## src/rtl/sevenseg_pkg.sv

```systemverilog
// Shared constants and types for seven-segment display blocks.
// Segment vectors are {g,f,e,d,c,b,a}, active low (0 = segment lit).
package sevenseg_pkg;

  localparam logic [6:0] SEG_0    = 7'b1000000;
  localparam logic [6:0] SEG_1    = 7'b1111001;
  localparam logic [6:0] SEG_2    = 7'b0100100;
  localparam logic [6:0] SEG_3    = 7'b0110000;
  localparam logic [6:0] SEG_4    = 7'b0011001;
  localparam logic [6:0] SEG_5    = 7'b0010010;
  localparam logic [6:0] SEG_6    = 7'b0000010;
  localparam logic [6:0] SEG_7    = 7'b1111000;
  localparam logic [6:0] SEG_8    = 7'b0000000;
  localparam logic [6:0] SEG_9    = 7'b0010000;
  localparam logic [6:0] SEG_DASH = 7'b0111111;
  localparam logic [6:0] SEG_OFF  = 7'b1111111;
  localparam logic [3:0] AN_OFF   = 4'b1111;

  typedef enum logic {
    PH_BLANK = 1'b0,
    PH_SHOW  = 1'b1
  } phase_e;

  // Observable scan state: current slot and its phase.
  typedef struct packed {
    logic [1:0] idx;
    phase_e     phase;
  } scan_state_t;

endpackage

```

## src/rtl/bcd_to_7seg.sv

```systemverilog
// Combinational BCD to active-low seven-segment decoder; non-BCD codes show a dash.
module bcd_to_7seg
  import sevenseg_pkg::*;
(
  input  logic [3:0] bcd_i,
  output logic [6:0] seg_o
);

  always_comb begin
    seg_o = SEG_DASH;
    case (bcd_i)
      4'd0: seg_o = SEG_0;
      4'd1: seg_o = SEG_1;
      4'd2: seg_o = SEG_2;
      4'd3: seg_o = SEG_3;
      4'd4: seg_o = SEG_4;
      4'd5: seg_o = SEG_5;
      4'd6: seg_o = SEG_6;
      4'd7: seg_o = SEG_7;
      4'd8: seg_o = SEG_8;
      4'd9: seg_o = SEG_9;
      default: seg_o = SEG_DASH;
    endcase
  end

endmodule

```

## src/rtl/sevenseg_scan_driver.sv

```systemverilog
// Time-multiplexed 4-digit common-anode display driver with per-slot blanking,
// leading-zero suppression and frame snapshotting of the inputs.
module sevenseg_scan_driver
  import sevenseg_pkg::*;
#(
  parameter int REFRESH_DIV  = 100000,
  parameter int BLANK_CYCLES = 1000
) (
  input  logic        clk,
  input  logic        reset,
  input  logic [15:0] digits_in,
  input  logic [3:0]  dp_in,
  input  logic [3:0]  digit_en,
  input  logic        lz_blank,
  output logic [3:0]  an,
  output logic [6:0]  seg,
  output logic        dp,
  output logic        frame_start
);

  localparam int PW = $clog2(REFRESH_DIV);
  localparam int BW = (BLANK_CYCLES > 0) ? $clog2(BLANK_CYCLES + 1) : 1;

  logic [PW-1:0] pcnt_q, pcnt_d;
  logic [1:0]    idx_q, idx_d;
  logic [BW-1:0] bcnt_q, bcnt_d;
  logic          tick, snap;

  logic [15:0]   dig_sh_q;
  logic [3:0]    dp_sh_q, en_sh_q;
  logic          lzb_sh_q;

  logic [3:0]    lz;
  logic [3:0]    cur_digit;
  logic [6:0]    seg_dec;
  logic          lit;
  scan_state_t   st;

  logic [3:0]    an_d;
  logic [6:0]    seg_d;
  logic          dp_d, fs_d;

  always_comb begin
    tick   = (pcnt_q == PW'(REFRESH_DIV - 1));
    snap   = tick && (idx_q == 2'd3);
    pcnt_d = tick ? '0 : pcnt_q + 1'b1;
    idx_d  = tick ? idx_q + 2'd1 : idx_q;
    bcnt_d = bcnt_q;
    if (tick) begin
      bcnt_d = BW'(BLANK_CYCLES);
    end else if (bcnt_q != '0) begin
      bcnt_d = bcnt_q - 1'b1;
    end
  end

  always_ff @(posedge clk or posedge reset) begin
    if (reset) begin
      pcnt_q <= '0;
      idx_q  <= 2'd3;
      bcnt_q <= '0;
    end else begin
      pcnt_q <= pcnt_d;
      idx_q  <= idx_d;
      bcnt_q <= bcnt_d;
    end
  end

  // Shadow copy taken only at the 3->0 wrap so a frame never mixes old and new data.
  always_ff @(posedge clk or posedge reset) begin
    if (reset) begin
      dig_sh_q <= '0;
      dp_sh_q  <= '0;
      en_sh_q  <= '0;
      lzb_sh_q <= 1'b0;
    end else if (snap) begin
      dig_sh_q <= digits_in;
      dp_sh_q  <= dp_in;
      en_sh_q  <= digit_en;
      lzb_sh_q <= lz_blank;
    end
  end

  always_comb begin
    lz[3] = lzb_sh_q & (dig_sh_q[15:12] == 4'd0);
    lz[2] = lz[3] & (dig_sh_q[11:8] == 4'd0);
    lz[1] = lz[2] & (dig_sh_q[7:4] == 4'd0);
    lz[0] = 1'b0;
  end

  always_comb begin
    st.idx    = idx_q;
    st.phase  = (bcnt_q != '0) ? PH_BLANK : PH_SHOW;
    cur_digit = dig_sh_q[{idx_q, 2'b00} +: 4];
  end

  bcd_to_7seg u_dec (
    .bcd_i (cur_digit),
    .seg_o (seg_dec)
  );

  always_comb begin
    lit   = (st.phase == PH_SHOW) && en_sh_q[st.idx] && !lz[st.idx];
    an_d  = AN_OFF;
    seg_d = SEG_OFF;
    dp_d  = 1'b1;
    if (lit) begin
      an_d  = ~(4'b0001 << st.idx);
      seg_d = seg_dec;
      dp_d  = ~dp_sh_q[st.idx];
    end
    // Counter state (pcnt=0, idx=0) exists only right after a snapshot edge.
    fs_d = (pcnt_q == '0) && (idx_q == 2'd0);
  end

  always_ff @(posedge clk or posedge reset) begin
    if (reset) begin
      an          <= AN_OFF;
      seg         <= SEG_OFF;
      dp          <= 1'b1;
      frame_start <= 1'b0;
    end else begin
      an          <= an_d;
      seg         <= seg_d;
      dp          <= dp_d;
      frame_start <= fs_d;
    end
  end

endmodule

```

## config.mk

```make
export PLATFORM = asap7
export DESIGN_NAME = sevenseg_scan_driver
export DESIGN_NICKNAME = d
export VERILOG_FILES = /design/src/rtl/sevenseg_pkg.sv /design/src/rtl/bcd_to_7seg.sv /design/src/rtl/sevenseg_scan_driver.sv
export SDC_FILE = /design/constraint.sdc
export NUM_CORES = 1
export LEC_CHECK = 0
export BUFFER_PORTS_ARGS = -buffer_cell BUFx2_ASAP7_75t_R
export CAP_MARGIN = 20
export CORE_ASPECT_RATIO = 1.75
export CORE_UTILIZATION = 38
export CORNER = TC
export DETAILED_ROUTE_END_ITERATION = 16
export PLACE_DENSITY_LB_ADDON = 0.3
export SLEW_MARGIN = 10
export SYNTH_ARGS = -nofsm -noshare
export SYNTH_HDL_FRONTEND = slang
export SYNTH_SLANG_ARGS = --single-unit
```

## constraint.sdc

```tcl
# times in ps, capacitances in fF
create_clock -name clk -period 370 [get_ports clk]
set_clock_uncertainty 15 [all_clocks]
set_input_delay 18.5 -clock clk [delete_from_list [all_inputs] [get_ports clk]]
set_output_delay 18.5 -clock clk [all_outputs]
set_load 2 [all_outputs]
```

==> reports/qor.csv, run 1 <==
stage;metric;value;unit
detailed_routing;remaining antenna violation count;0;
logic_synthesis;Synth Flop Type;DFFASRHQNx1;
power_and_ir_drop;Power Total;313;uW
cts;worst skew pair latency;62;ps
cells_and_area;Final Cell Area;65.8;um2
timing;Max Fclk;2.77;GHz
detailed_routing;drt pass-1 iters;4;
cells_and_area;Layout area overhead;32.6;%
power_and_ir_drop;Pwr Density;4750;nW/um2
cells_and_area;number of diodes;0;
cts;CTS tree;done;
global_route;first-pass GRT wire length;1480;um
floorplan;core area;128;um2
detailed_routing;vias;3469;
cts;Clock Tree Buf Depth;2;
logic_synthesis;Synth async-reset ratio;1.00;
floorplan;cell row count;55;
flow_run;max_cap viols;0;
logic_synthesis;main combinational cell family by area after synthesis;simple AND/OR/NAND/NOR gates;
critical_path;Worst Path Arrival;391;ps
cells_and_area;layout cell share with drive strength beyond 1;0.462;
logic_synthesis;xor/xnor share of the synthesized area;0.0485;
floorplan;Die X;10.6;um
detailed_routing;Iter 0 DRT Violations;104;
timing;Fin Setup TNS;0;ps
timing;Worst slew margin;0.532;
timing;hold slack;6.41;ps
logic_synthesis;post-synthesis cell count;320;
logic_synthesis;Yosys top cell by area;DFFASRHQNx1;
logic_synthesis;simple-gate share of the synthesized area;0.211;
detailed_routing;WL final;877;um
detailed_routing;Residual DRC;0;
floorplan;Die ar.;182;um2
floorplan;Initial Util;0.389;
critical_path;Req. time, crit path;401;ps
global_route;largest net degree at the start of global routing;52;
floorplan;Die Y;17.1;um
power_and_ir_drop;VDD IR-drop max;1.24;mV
critical_path;CP Launch Type;register;
critical_path;delay-heaviest family, CP;simple AND/OR/NAND/NOR gates;
logic_synthesis;share of the synthesized area in the top cell type;0.512;
critical_path;reg2reg start;pcnt_q[3];
logic_synthesis;Mapped Area;49.6;um2
cts;clock sink count;67;
timing;unrepaired setup endpoints after global routing;no;
logic_synthesis;post-synthesis compound-gate area fraction;0.174;
logic_synthesis;sequential share of the synthesized area;0.512;
logic_synthesis;YS warnings;1;
critical_path;CP bufs+invs;3;
critical_path;Slowest cell on crit path;DFFASRHQNx1;
detailed_routing;vias per cell;5.57;
detailed_routing;Routed WL per cell;1.41;um
critical_path;crit-path cells;OR5x1, BUFx3, OR5x2, BUFx10, NAND2x1, OA21x2, BUFx2;
global_route;total congestion overflow;0;
cts;CTS clk-pin slew, worst paths;21;ps
logic_synthesis;Distinct cells, synth;34;
outcome;status;finished clean;
timing;fin crit share;0.975;
cts;number of buffers created by CTS;9;
timing;Final Critical Period;361;ps
critical_path;Worst R2R End;dig_sh_q[12];
power_and_ir_drop;P_leak;56.3;nW
global_route;vias in the first global route;3438;
critical_path;Reg2Reg Depth;7;
cts;Root Driver;BUFx4;
timing;final hold violation count;0;
logic_synthesis;top cells by area, synth;DFFASRHQNx1 (51%), NAND2x1 (6.7%), OA21x2 (5.3%);
critical_path;Critical Path Source;pcnt_q[3];
placement;Area after DPL;58.3;um2
timing;Slew @ Worst Pin;150;ps
global_route;GRT Total Usage;0.0620;
logic_synthesis;Post-synth top cells;DFFASRHQNx1 (67), NAND2x1 (38), INVx1 (31);
logic_synthesis;Syn Area/Cell;0.155;um2
critical_path;worst reg-to-reg setup slack;9;ps
placement;dpl hpwl;628;um
placement;gpl congestion;0.521;
critical_path;Max stage delay on crit path;71;ps
timing;Slew Viols, Final;0;
cts;H-tree Lvls;3;
critical_path;Crit Path Max Fanout;51;
placement;I/O Buffers;39;
min_path;Hold Crit Class;in -> async;
floorplan;I/O Pins;40;
logic_synthesis;most frequent cell after synthesis;DFFASRHQNx1;
critical_path;Crit. End Element;register;
critical_path;CP Class;reg -> reg;
logic_synthesis;area share of fa/ha/maj cells after synthesis;0;
cells_and_area;Final nets;535;
timing;# setup viols final;0;
logic_synthesis;Yosys reg bits;67;
## what timing repair did
action                                 in CTS  in global routing
gates resized for setup                     0                  0
setup buffers                               0                  1
endpoints found under the hold margin      52                  0
setup endpoints to repair                   0                  2
hold buffers                               77                  0
## sequential cells by signal, summed over array words and instances (netlist names)
signal / flops
dig_sh_q: 16
en_sh_q: 4
an: 4
pcnt_q: 17
frame_start: 1
dp_sh_q: 4
dp: 1
idx_q: 2
bcnt_q: 10
seg: 7
lzb_sh_q: 1
## power breakdown
part           switching, mW  internal, mW  total [mW]  leakage, nW
clock                 0.0714        0.0878       0.159         2.27
combinational         0.0125        0.0110      0.0236         43.6
sequential                 0         0.130       0.130         10.4
## how the worst max path moves through the flow
| stage | endpoint | slack (ps) | cells after the start |
|---|---|---|---|
| floorplan | pcnt_q[15] | 36 | 6 |
| CTS | dig_sh_q[8] | 17 | 7 |
| detailed placement | seg[3] | 37 | 5 |
| global placement | dig_sh_q[12] | 40 | 6 |
| global route | dig_sh_q[5] | 0.9 | 7 |
| finish | dig_sh_q[12] | 9 | 7 |
## through the flow
step / setup slack [ps] / utilization / cells
floorplan: 36.2 / - / 386
global placement: 39.9 / 0.457 / 529
detailed placement: 36.7 / 0.457 / 529
CTS: 17.2 / 0.516 / 622
global route: 0.922 / 0.516 / 623
finish: 9.35 / 0.516 / 623
## worst register-to-register path: cells and delay by family, from the launching register on
kind                   cells  stage delay, ps
AND/OR/NAND/NOR            3             154
buffers and inverters      3              81
flip-flops                 1              71
AO/OA/AOI/OAI              1              24
## per-layer routing
metal	vias to the layer above	GRT usage	wire, um
M2	1945	0.119	318
M7	-	0	0
M4	28	0.0191	42
M3	106	0.136	484
M1	1390	-	-
M5	0	0.0270	32
M6	0	0	0
## kinds of logic (layout without fill, tap and decap cells)
logic type	after synthesis	after routing
AO/OA/AOI/OAI	76	76
XOR/XNOR	15	15
buffers and inverters	48	175
flip-flops	67	67
other	1	67
AND/OR/NAND/NOR	113	113
## layout by cell type (no fill, tap or decap), drive strengths merged, types with 7 or more instances in the layout
cell type,count
BUF,144
DFFASRHQN,67
TIEHI,67
NAND2,38
INV,31
OA21,26
AND2,19
AO21,18
OR3,14
OA211,13
XOR2,11
OR2,10
AND3,7
OAI21,7
AND4,7
## area by class of cell
class                           count  area [um2]
Clock buffer                       16        1.82
Sequential cell                    67        25.4
Tie cell                           67        2.93
Multi-Input combinational cell    204        21.5
Timing Repair Buffer              128        9.62
Tap cell                          110        3.21
Fill cell                         673        61.7
Inverter                           31        1.37
(Power assumes the default switching activity.)
==> run 2: changes to the inputs <==
--- a/config.mk
+++ b/config.mk
@@ -15,4 +15,6 @@
 export SLEW_MARGIN = 10
 export SYNTH_ARGS = -nofsm -noshare
 export SYNTH_HDL_FRONTEND = slang
+export SYNTH_HIERARCHICAL = 1
+export SYNTH_MINIMUM_KEEP_SIZE = 0
 export SYNTH_SLANG_ARGS = --single-unit
==> run 2 against run 1 <==
Synthesized cell count increased by 7.2%. Non-clock buffer count decreased by 5. Maximum frequency increased by 6.1%.
==> reports/qor.csv, run 2 <==
stage;metric;value;unit
logic_synthesis;Synth Flop Type;DFFASRHQNx1;
cells_and_area;max reg flops;17;
timing;unrepaired setup endpoints after global routing;no;
detailed_routing;Iter 0 DRT Violations;114;
critical_path;Critical Path Source;idx_q[0];
global_route;most crowded layer after global routing;M3;
timing;Slew @ Worst Pin;216;ps
critical_path;Worst Path Arrival;382;ps
timing;Slew Viols, Final;0;
cells_and_area;most frequent cells in the layout;BUFx2 (117), DFFASRHQNx1 (67), TIEHIx1 (67), INVx1 (49), AO21x1 (39);
placement;I/O Buffers;39;
detailed_routing;WL final;908;um
cells_and_area;biggest regs;pcnt_q (17), dig_sh_q (16), bcnt_q (10);
floorplan;Die Y;17.3;um
power_and_ir_drop;Pwr Density;4580;nW/um2
detailed_routing;Residual DRC;0;
placement;gpl congestion;0.527;
floorplan;cell row count;56;
global_route;M2 GRT Util;0.126;
cells_and_area;number of diodes;0;
timing;Max Fclk;2.94;GHz
logic_synthesis;YS warnings;33;
logic_synthesis;most frequent cell after synthesis;DFFASRHQNx1;
global_route;GRT Total Usage;0.0657;
critical_path;CP Launch Type;register;
cells_and_area;commonest non-fill, non-tap cell in the layout;BUFx2;
cts;postcts setup bufs;0;
cts;clock sink count;67;
cells_and_area;Finished Layout Cells;643;
timing;Fin Setup TNS;0;ps
timing;Final Critical Period;340;ps
power_and_ir_drop;VDD IR-drop max;1.26;mV
logic_synthesis;Syn Area/Cell;0.148;um2
global_route;first-pass GRT wire length;1580;um
floorplan;Die ar.;185;um2
logic_synthesis;post-synthesis cell count;343;
logic_synthesis;Yosys reg bits;67;
critical_path;Crit Path Max Fanout;22;
global_route;total congestion overflow;0;
cts;H-tree Lvls;3;
cells_and_area;layout cell share with drive strength beyond 1;0.401;
logic_synthesis;Synth async-reset ratio;1.00;
critical_path;reg2reg start;idx_q[0];
cts;number of buffers created by CTS;9;
floorplan;Initial Util;0.385;
cts;Clock Tree Buf Depth;2;
cells_and_area;Core Util, Final;0.503;
logic_synthesis;Distinct cells, synth;35;
logic_synthesis;share of the synthesized area in the top cell type;0.502;
placement;dpl cells;551;
global_route;M4 usage;0.0223;
detailed_routing;vias per cell;5.66;
timing;fin crit share;0.919;
floorplan;core area;131;um2
critical_path;CP Class;reg -> reg;
cts;Root Driver;BUFx4;
logic_synthesis;Mapped Area;50.6;um2
cts;CTS clk-pin slew, worst paths;22;ps
power_and_ir_drop;P_leak;55.8;nW
cells_and_area;Final nets;553;
cts;worst skew pair latency;63;ps
global_route;M3 Track Usage GR;0.145;
detailed_routing;Routed WL per cell;1.41;um
logic_synthesis;top cells by area, synth;DFFASRHQNx1 (50%), AO21x1 (6.7%), OA21x2 (5.6%);
global_route;largest net degree at the start of global routing;46;
logic_synthesis;Post-synth top cells;DFFASRHQNx1 (67), INVx1 (50), AO21x1 (39);
timing;final hold violation count;0;
floorplan;I/O Pins;40;
floorplan;Die X;10.7;um
cts;CTS tree;done;
detailed_routing;drt pass-1 iters;4;
placement;dpl hpwl;649;um
critical_path;Crit. End Element;register;
timing;# setup viols final;0;
critical_path;Req. time, crit path;412;ps
flow_run;max_cap viols;0;
logic_synthesis;Yosys top cell by area;DFFASRHQNx1;
min_path;Hold Crit Class;in -> async;
detailed_routing;vias;3638;
critical_path;worst reg-to-reg setup slack;30;ps
global_route;vias in the first global route;3646;
cells_and_area;Largest Register;pcnt_q;
logic_synthesis;sequential share of the synthesized area;0.502;
cells_and_area;Layout area overhead;30.6;%
timing;Worst slew margin;0.324;
outcome;status;finished clean;
detailed_routing;remaining antenna violation count;0;
## run 2: where the power goes
group / switching, mW / internal (mW)
logic: 0.0125 / 0.0108
registers: 0 / 0.130
clock network: 0.0746 / 0.0747
total: 0.0871 / 0.215
## run 2: repair_timing
action	in CTS	in global routing
resized for setup	0	1
endpoints found under the setup margin	0	4
endpoints found under the hold margin	55	0
hold buffers	76	0
## run 2: metrics by stage
stage	cell area (um2)	total power [mW]	hold slack, ps	setup slack, ps
after floorplan	53.5	0.142	14.2	27.7
after global placement	58.8	0.148	30.7	39.3
after detailed placement	58.8	0.148	30.8	33.0
after CTS	66.0	0.305	6.81	15.9
after global routing	66.1	0.314	6.76	20.8
final	66.1	0.303	6.39	30.2
## run 2: worst max-delay path, stage by stage, from the launching register on
cell	delay, ps
DFFASRHQNx1	61
BUFx3	43
NAND2x1	13
OA211x2	36
AO21x1	38
OR2x6	36
AND2x4	19
OR4x2	42
OR3x1	28
## run 2: path summary, 6_finish.rpt
kind                               end  cells after the start
hold / removal              dp_sh_q[1]                      3
max in group asynchronous   pcnt_q[13]                      4
setup / recovery                seg[3]                      8
min in group clk           dig_sh_q[5]                      5
setup reg to reg                seg[3]                      8
hold reg to reg              bcnt_q[9]                      1
## run 2: cell families after synthesis
family          count (synthesis)  synth area share
simple gates                  105             0.206
flops                          67             0.502
other cells                     1          0.000865
compound gates                 93             0.185
buf+inv                        67            0.0744
xor+xnor                       10            0.0317
## run 2: cell type report
type	count	area [um2]
Inverter	50	2.20
Timing Repair Buffer	123	9.14
Multi-Input combinational cell	208	21.4
Fill cell	717	65.4
Sequential cell	67	25.4
Tap cell	112	3.27
Clock buffer	13	1.47
Tie cell	67	2.93
Clock inverter	3	0.233
## run 2: layer usage
layer / vias to the layer above / wire length [um]
M7: - / 0
M2: 1986 / 306
M6: 0 / 0
M1: 1461 / -
M4: 32 / 59
M3: 159 / 510
M5: 0 / 32
==> run 3: changes to the inputs <==
--- a/config.mk
+++ b/config.mk
@@ -7,6 +7,8 @@
 export LEC_CHECK = 0
 export BUFFER_PORTS_ARGS = -buffer_cell BUFx2_ASAP7_75t_R
 export CAP_MARGIN = 20
+export CELL_PAD_IN_SITES_DETAIL_PLACEMENT = 0
+export CELL_PAD_IN_SITES_GLOBAL_PLACEMENT = 1
 export CORE_ASPECT_RATIO = 1.75
 export CORE_UTILIZATION = 38
 export CORNER = TC
==> run 3 against run 2 <==
Clock power is essentially flat. Combinational power grew 3%. Die area is the same. Largest power group unchanged. Sequential share of layout area shrank 0.19 points. Global-route usage grew 0.29 points. Design area grew 0.49%. Flip-flop and latch count is the same. Critical path depth shrank 2. Wire length grew 7.4%.
==> reports/qor.csv, run 3 (synthesis gave the netlist of run 2 again) <==
stage;metric;value;unit
cts;H-tree Lvls;3;
cts;number of buffers created by CTS;9;
detailed_routing;remaining antenna violation count;0;
cells_and_area;Final nets;558;
floorplan;Die ar.;185;um2
floorplan;Die X;10.7;um
timing;fin crit share;0.918;
placement;gpl congestion;0.546;
timing;Final Critical Period;340;ps
floorplan;core area;131;um2
cts;CTS tree;done;
detailed_routing;Routed WL per cell;1.50;um
floorplan;I/O Pins;40;
critical_path;Crit. End Element;register;
floorplan;cell row count;56;
critical_path;CP Class;reg -> reg;
power_and_ir_drop;P_leak;56.5;nW
cts;CTS clk-pin slew, worst paths;21;ps
cells_and_area;commonest non-fill, non-tap cell in the layout;BUFx2;
critical_path;reg2reg start;pcnt_q[1];
detailed_routing;vias per cell;5.63;
cells_and_area;Largest Register;pcnt_q;
timing;Max Fclk;2.94;GHz
timing;Fin Setup TNS;0;ps
global_route;vias in the first global route;3653;
cells_and_area;Layout area overhead;31.3;%
power_and_ir_drop;Net Sw Frac;0.282;
timing;Worst slew margin;0.451;
power_and_ir_drop;Comb power frac;0.079;
outcome;status;finished clean;
min_path;Hold Crit Class;in -> async;
critical_path;Req. time, crit path;400;ps
cells_and_area;biggest regs;pcnt_q (17), dig_sh_q (16), bcnt_q (10);
cts;worst skew pair latency;62;ps
critical_path;worst reg-to-reg setup slack;30;ps
power_and_ir_drop;VDD IR-drop max;1.81;mV
power_and_ir_drop;net switching power;85.0;uW
placement;dpl hpwl;704;um
timing;Slew Viols, Final;0;
power_and_ir_drop;Flop pwr share;0.431;
floorplan;Die Y;17.3;um
timing;final hold violation count;0;
detailed_routing;WL final;975;um
critical_path;CP Launch Type;register;
cells_and_area;number of diodes;0;
cts;CTS resizes;0;
flow_run;max_cap viols;0;
cts;Post-CTS Hold Buffers;77;
global_route;first-pass GRT wire length;1620;um
timing;unrepaired setup endpoints after global routing;no;
cells_and_area;Core Util, Final;0.505;
floorplan;Initial Util;0.385;
critical_path;Worst Path Arrival;370;ps
cts;clock sink count;67;
timing;Slew @ Worst Pin;176;ps
cts;Root Driver;BUFx4;
cts;Clock Tree Buf Depth;2;
power_and_ir_drop;Pwr Density;4540;nW/um2
global_route;GRT Total Usage;0.0686;
detailed_routing;drt pass-1 iters;4;
critical_path;Crit Path Max Fanout;14;
global_route;largest net degree at the start of global routing;35;
power_and_ir_drop;clock power share;0.490;
cells_and_area;layout cell share with drive strength beyond 1;0.405;
detailed_routing;Iter 0 DRT Violations;55;
cells_and_area;# fillers;748;
cells_and_area;most frequent cells in the layout;BUFx2 (120), DFFASRHQNx1 (67), TIEHIx1 (67), INVx1 (49), AO21x1 (39);
detailed_routing;vias;3647;
global_route;total congestion overflow;0;
detailed_routing;Residual DRC;0;
cts;postcts setup bufs;0;
timing;# setup viols final;0;
power_and_ir_drop;cell-internal power;216;uW
placement;I/O Buffers;39;
critical_path;Critical Path Source;pcnt_q[1];
cells_and_area;max reg flops;17;
==> run 3: final timing paths <==
kind | depth (start not counted) | to
max | 6 | dp_sh_q[1]
min | 4 | en_sh_q[1]
max reg2reg | 6 | dp_sh_q[1]
min reg2reg | 1 | bcnt_q[9]
max in group asynchronous | 5 | pcnt_q[0]
min in group clk | 5 | dig_sh_q[5]
==> run 3: worst max-delay path: stages (launching register included) <==
cell	delay (ps)
DFFASRHQNx1	77
OR5x1	84
NOR3x2	48
BUFx6f	34
AO21x1	21
OA21x2	21
BUFx2	17
==> run 3: metal layers <==
layer,routed length [um],share of wire,up-vias,track usage
M7,0,0,-,0
M6,0,0,0,0
M5,27,0.028,0,0.0222
M4,59,0.061,30,0.0241
M3,541,0.55,114,0.153
M2,346,0.35,2032,0.134
M1,-,-,1471,-
==> run 3: final cells by class <==
| class | count | area [um2] | share of cell area |
|---|---|---|---|
| multi-input combinational | 208 | 21.4 | 0.322 |
| tie | 67 | 2.93 | 0.0441 |
| clock buffer | 15 | 1.59 | 0.0239 |
| clock inverter | 1 | 0.0729 | 0.00110 |
| sequential | 67 | 25.4 | 0.382 |
| timing repair buffer | 128 | 9.56 | 0.144 |
| inverter | 50 | 2.20 | 0.0332 |
| tap | 112 | 3.27 | 0.0492 |
==> run 3: power groups by stage <==
stage | sequential (mW) | combinational, mW | clock [mW]
2_1_floorplan | 0.134 | 0.00814 | 0
5_1_grt | 0.130 | 0.0257 | 0.157
3_3_place_gp | 0.134 | 0.0147 | 0
3_5_place_dp | 0.134 | 0.0147 | 0
4_1_cts | 0.130 | 0.0238 | 0.150
6_report | 0.130 | 0.0239 | 0.147
==> run 3: metrics by stage <==
step                worst slack, ps  instances  hold WS [ps]  instance area (um2)  total power [mW]
floorplan                      27.7        409          14.2                 53.5             0.142
global placement               41.5        555          30.8                 59.1             0.149
detailed placement             36.8        555          30.8                 59.1             0.149
CTS                            33.6        648          9.25                 66.4             0.304
global route                   17.1        648          7.84                 66.4             0.313
finish                         30.2        648          9.00                 66.4             0.301
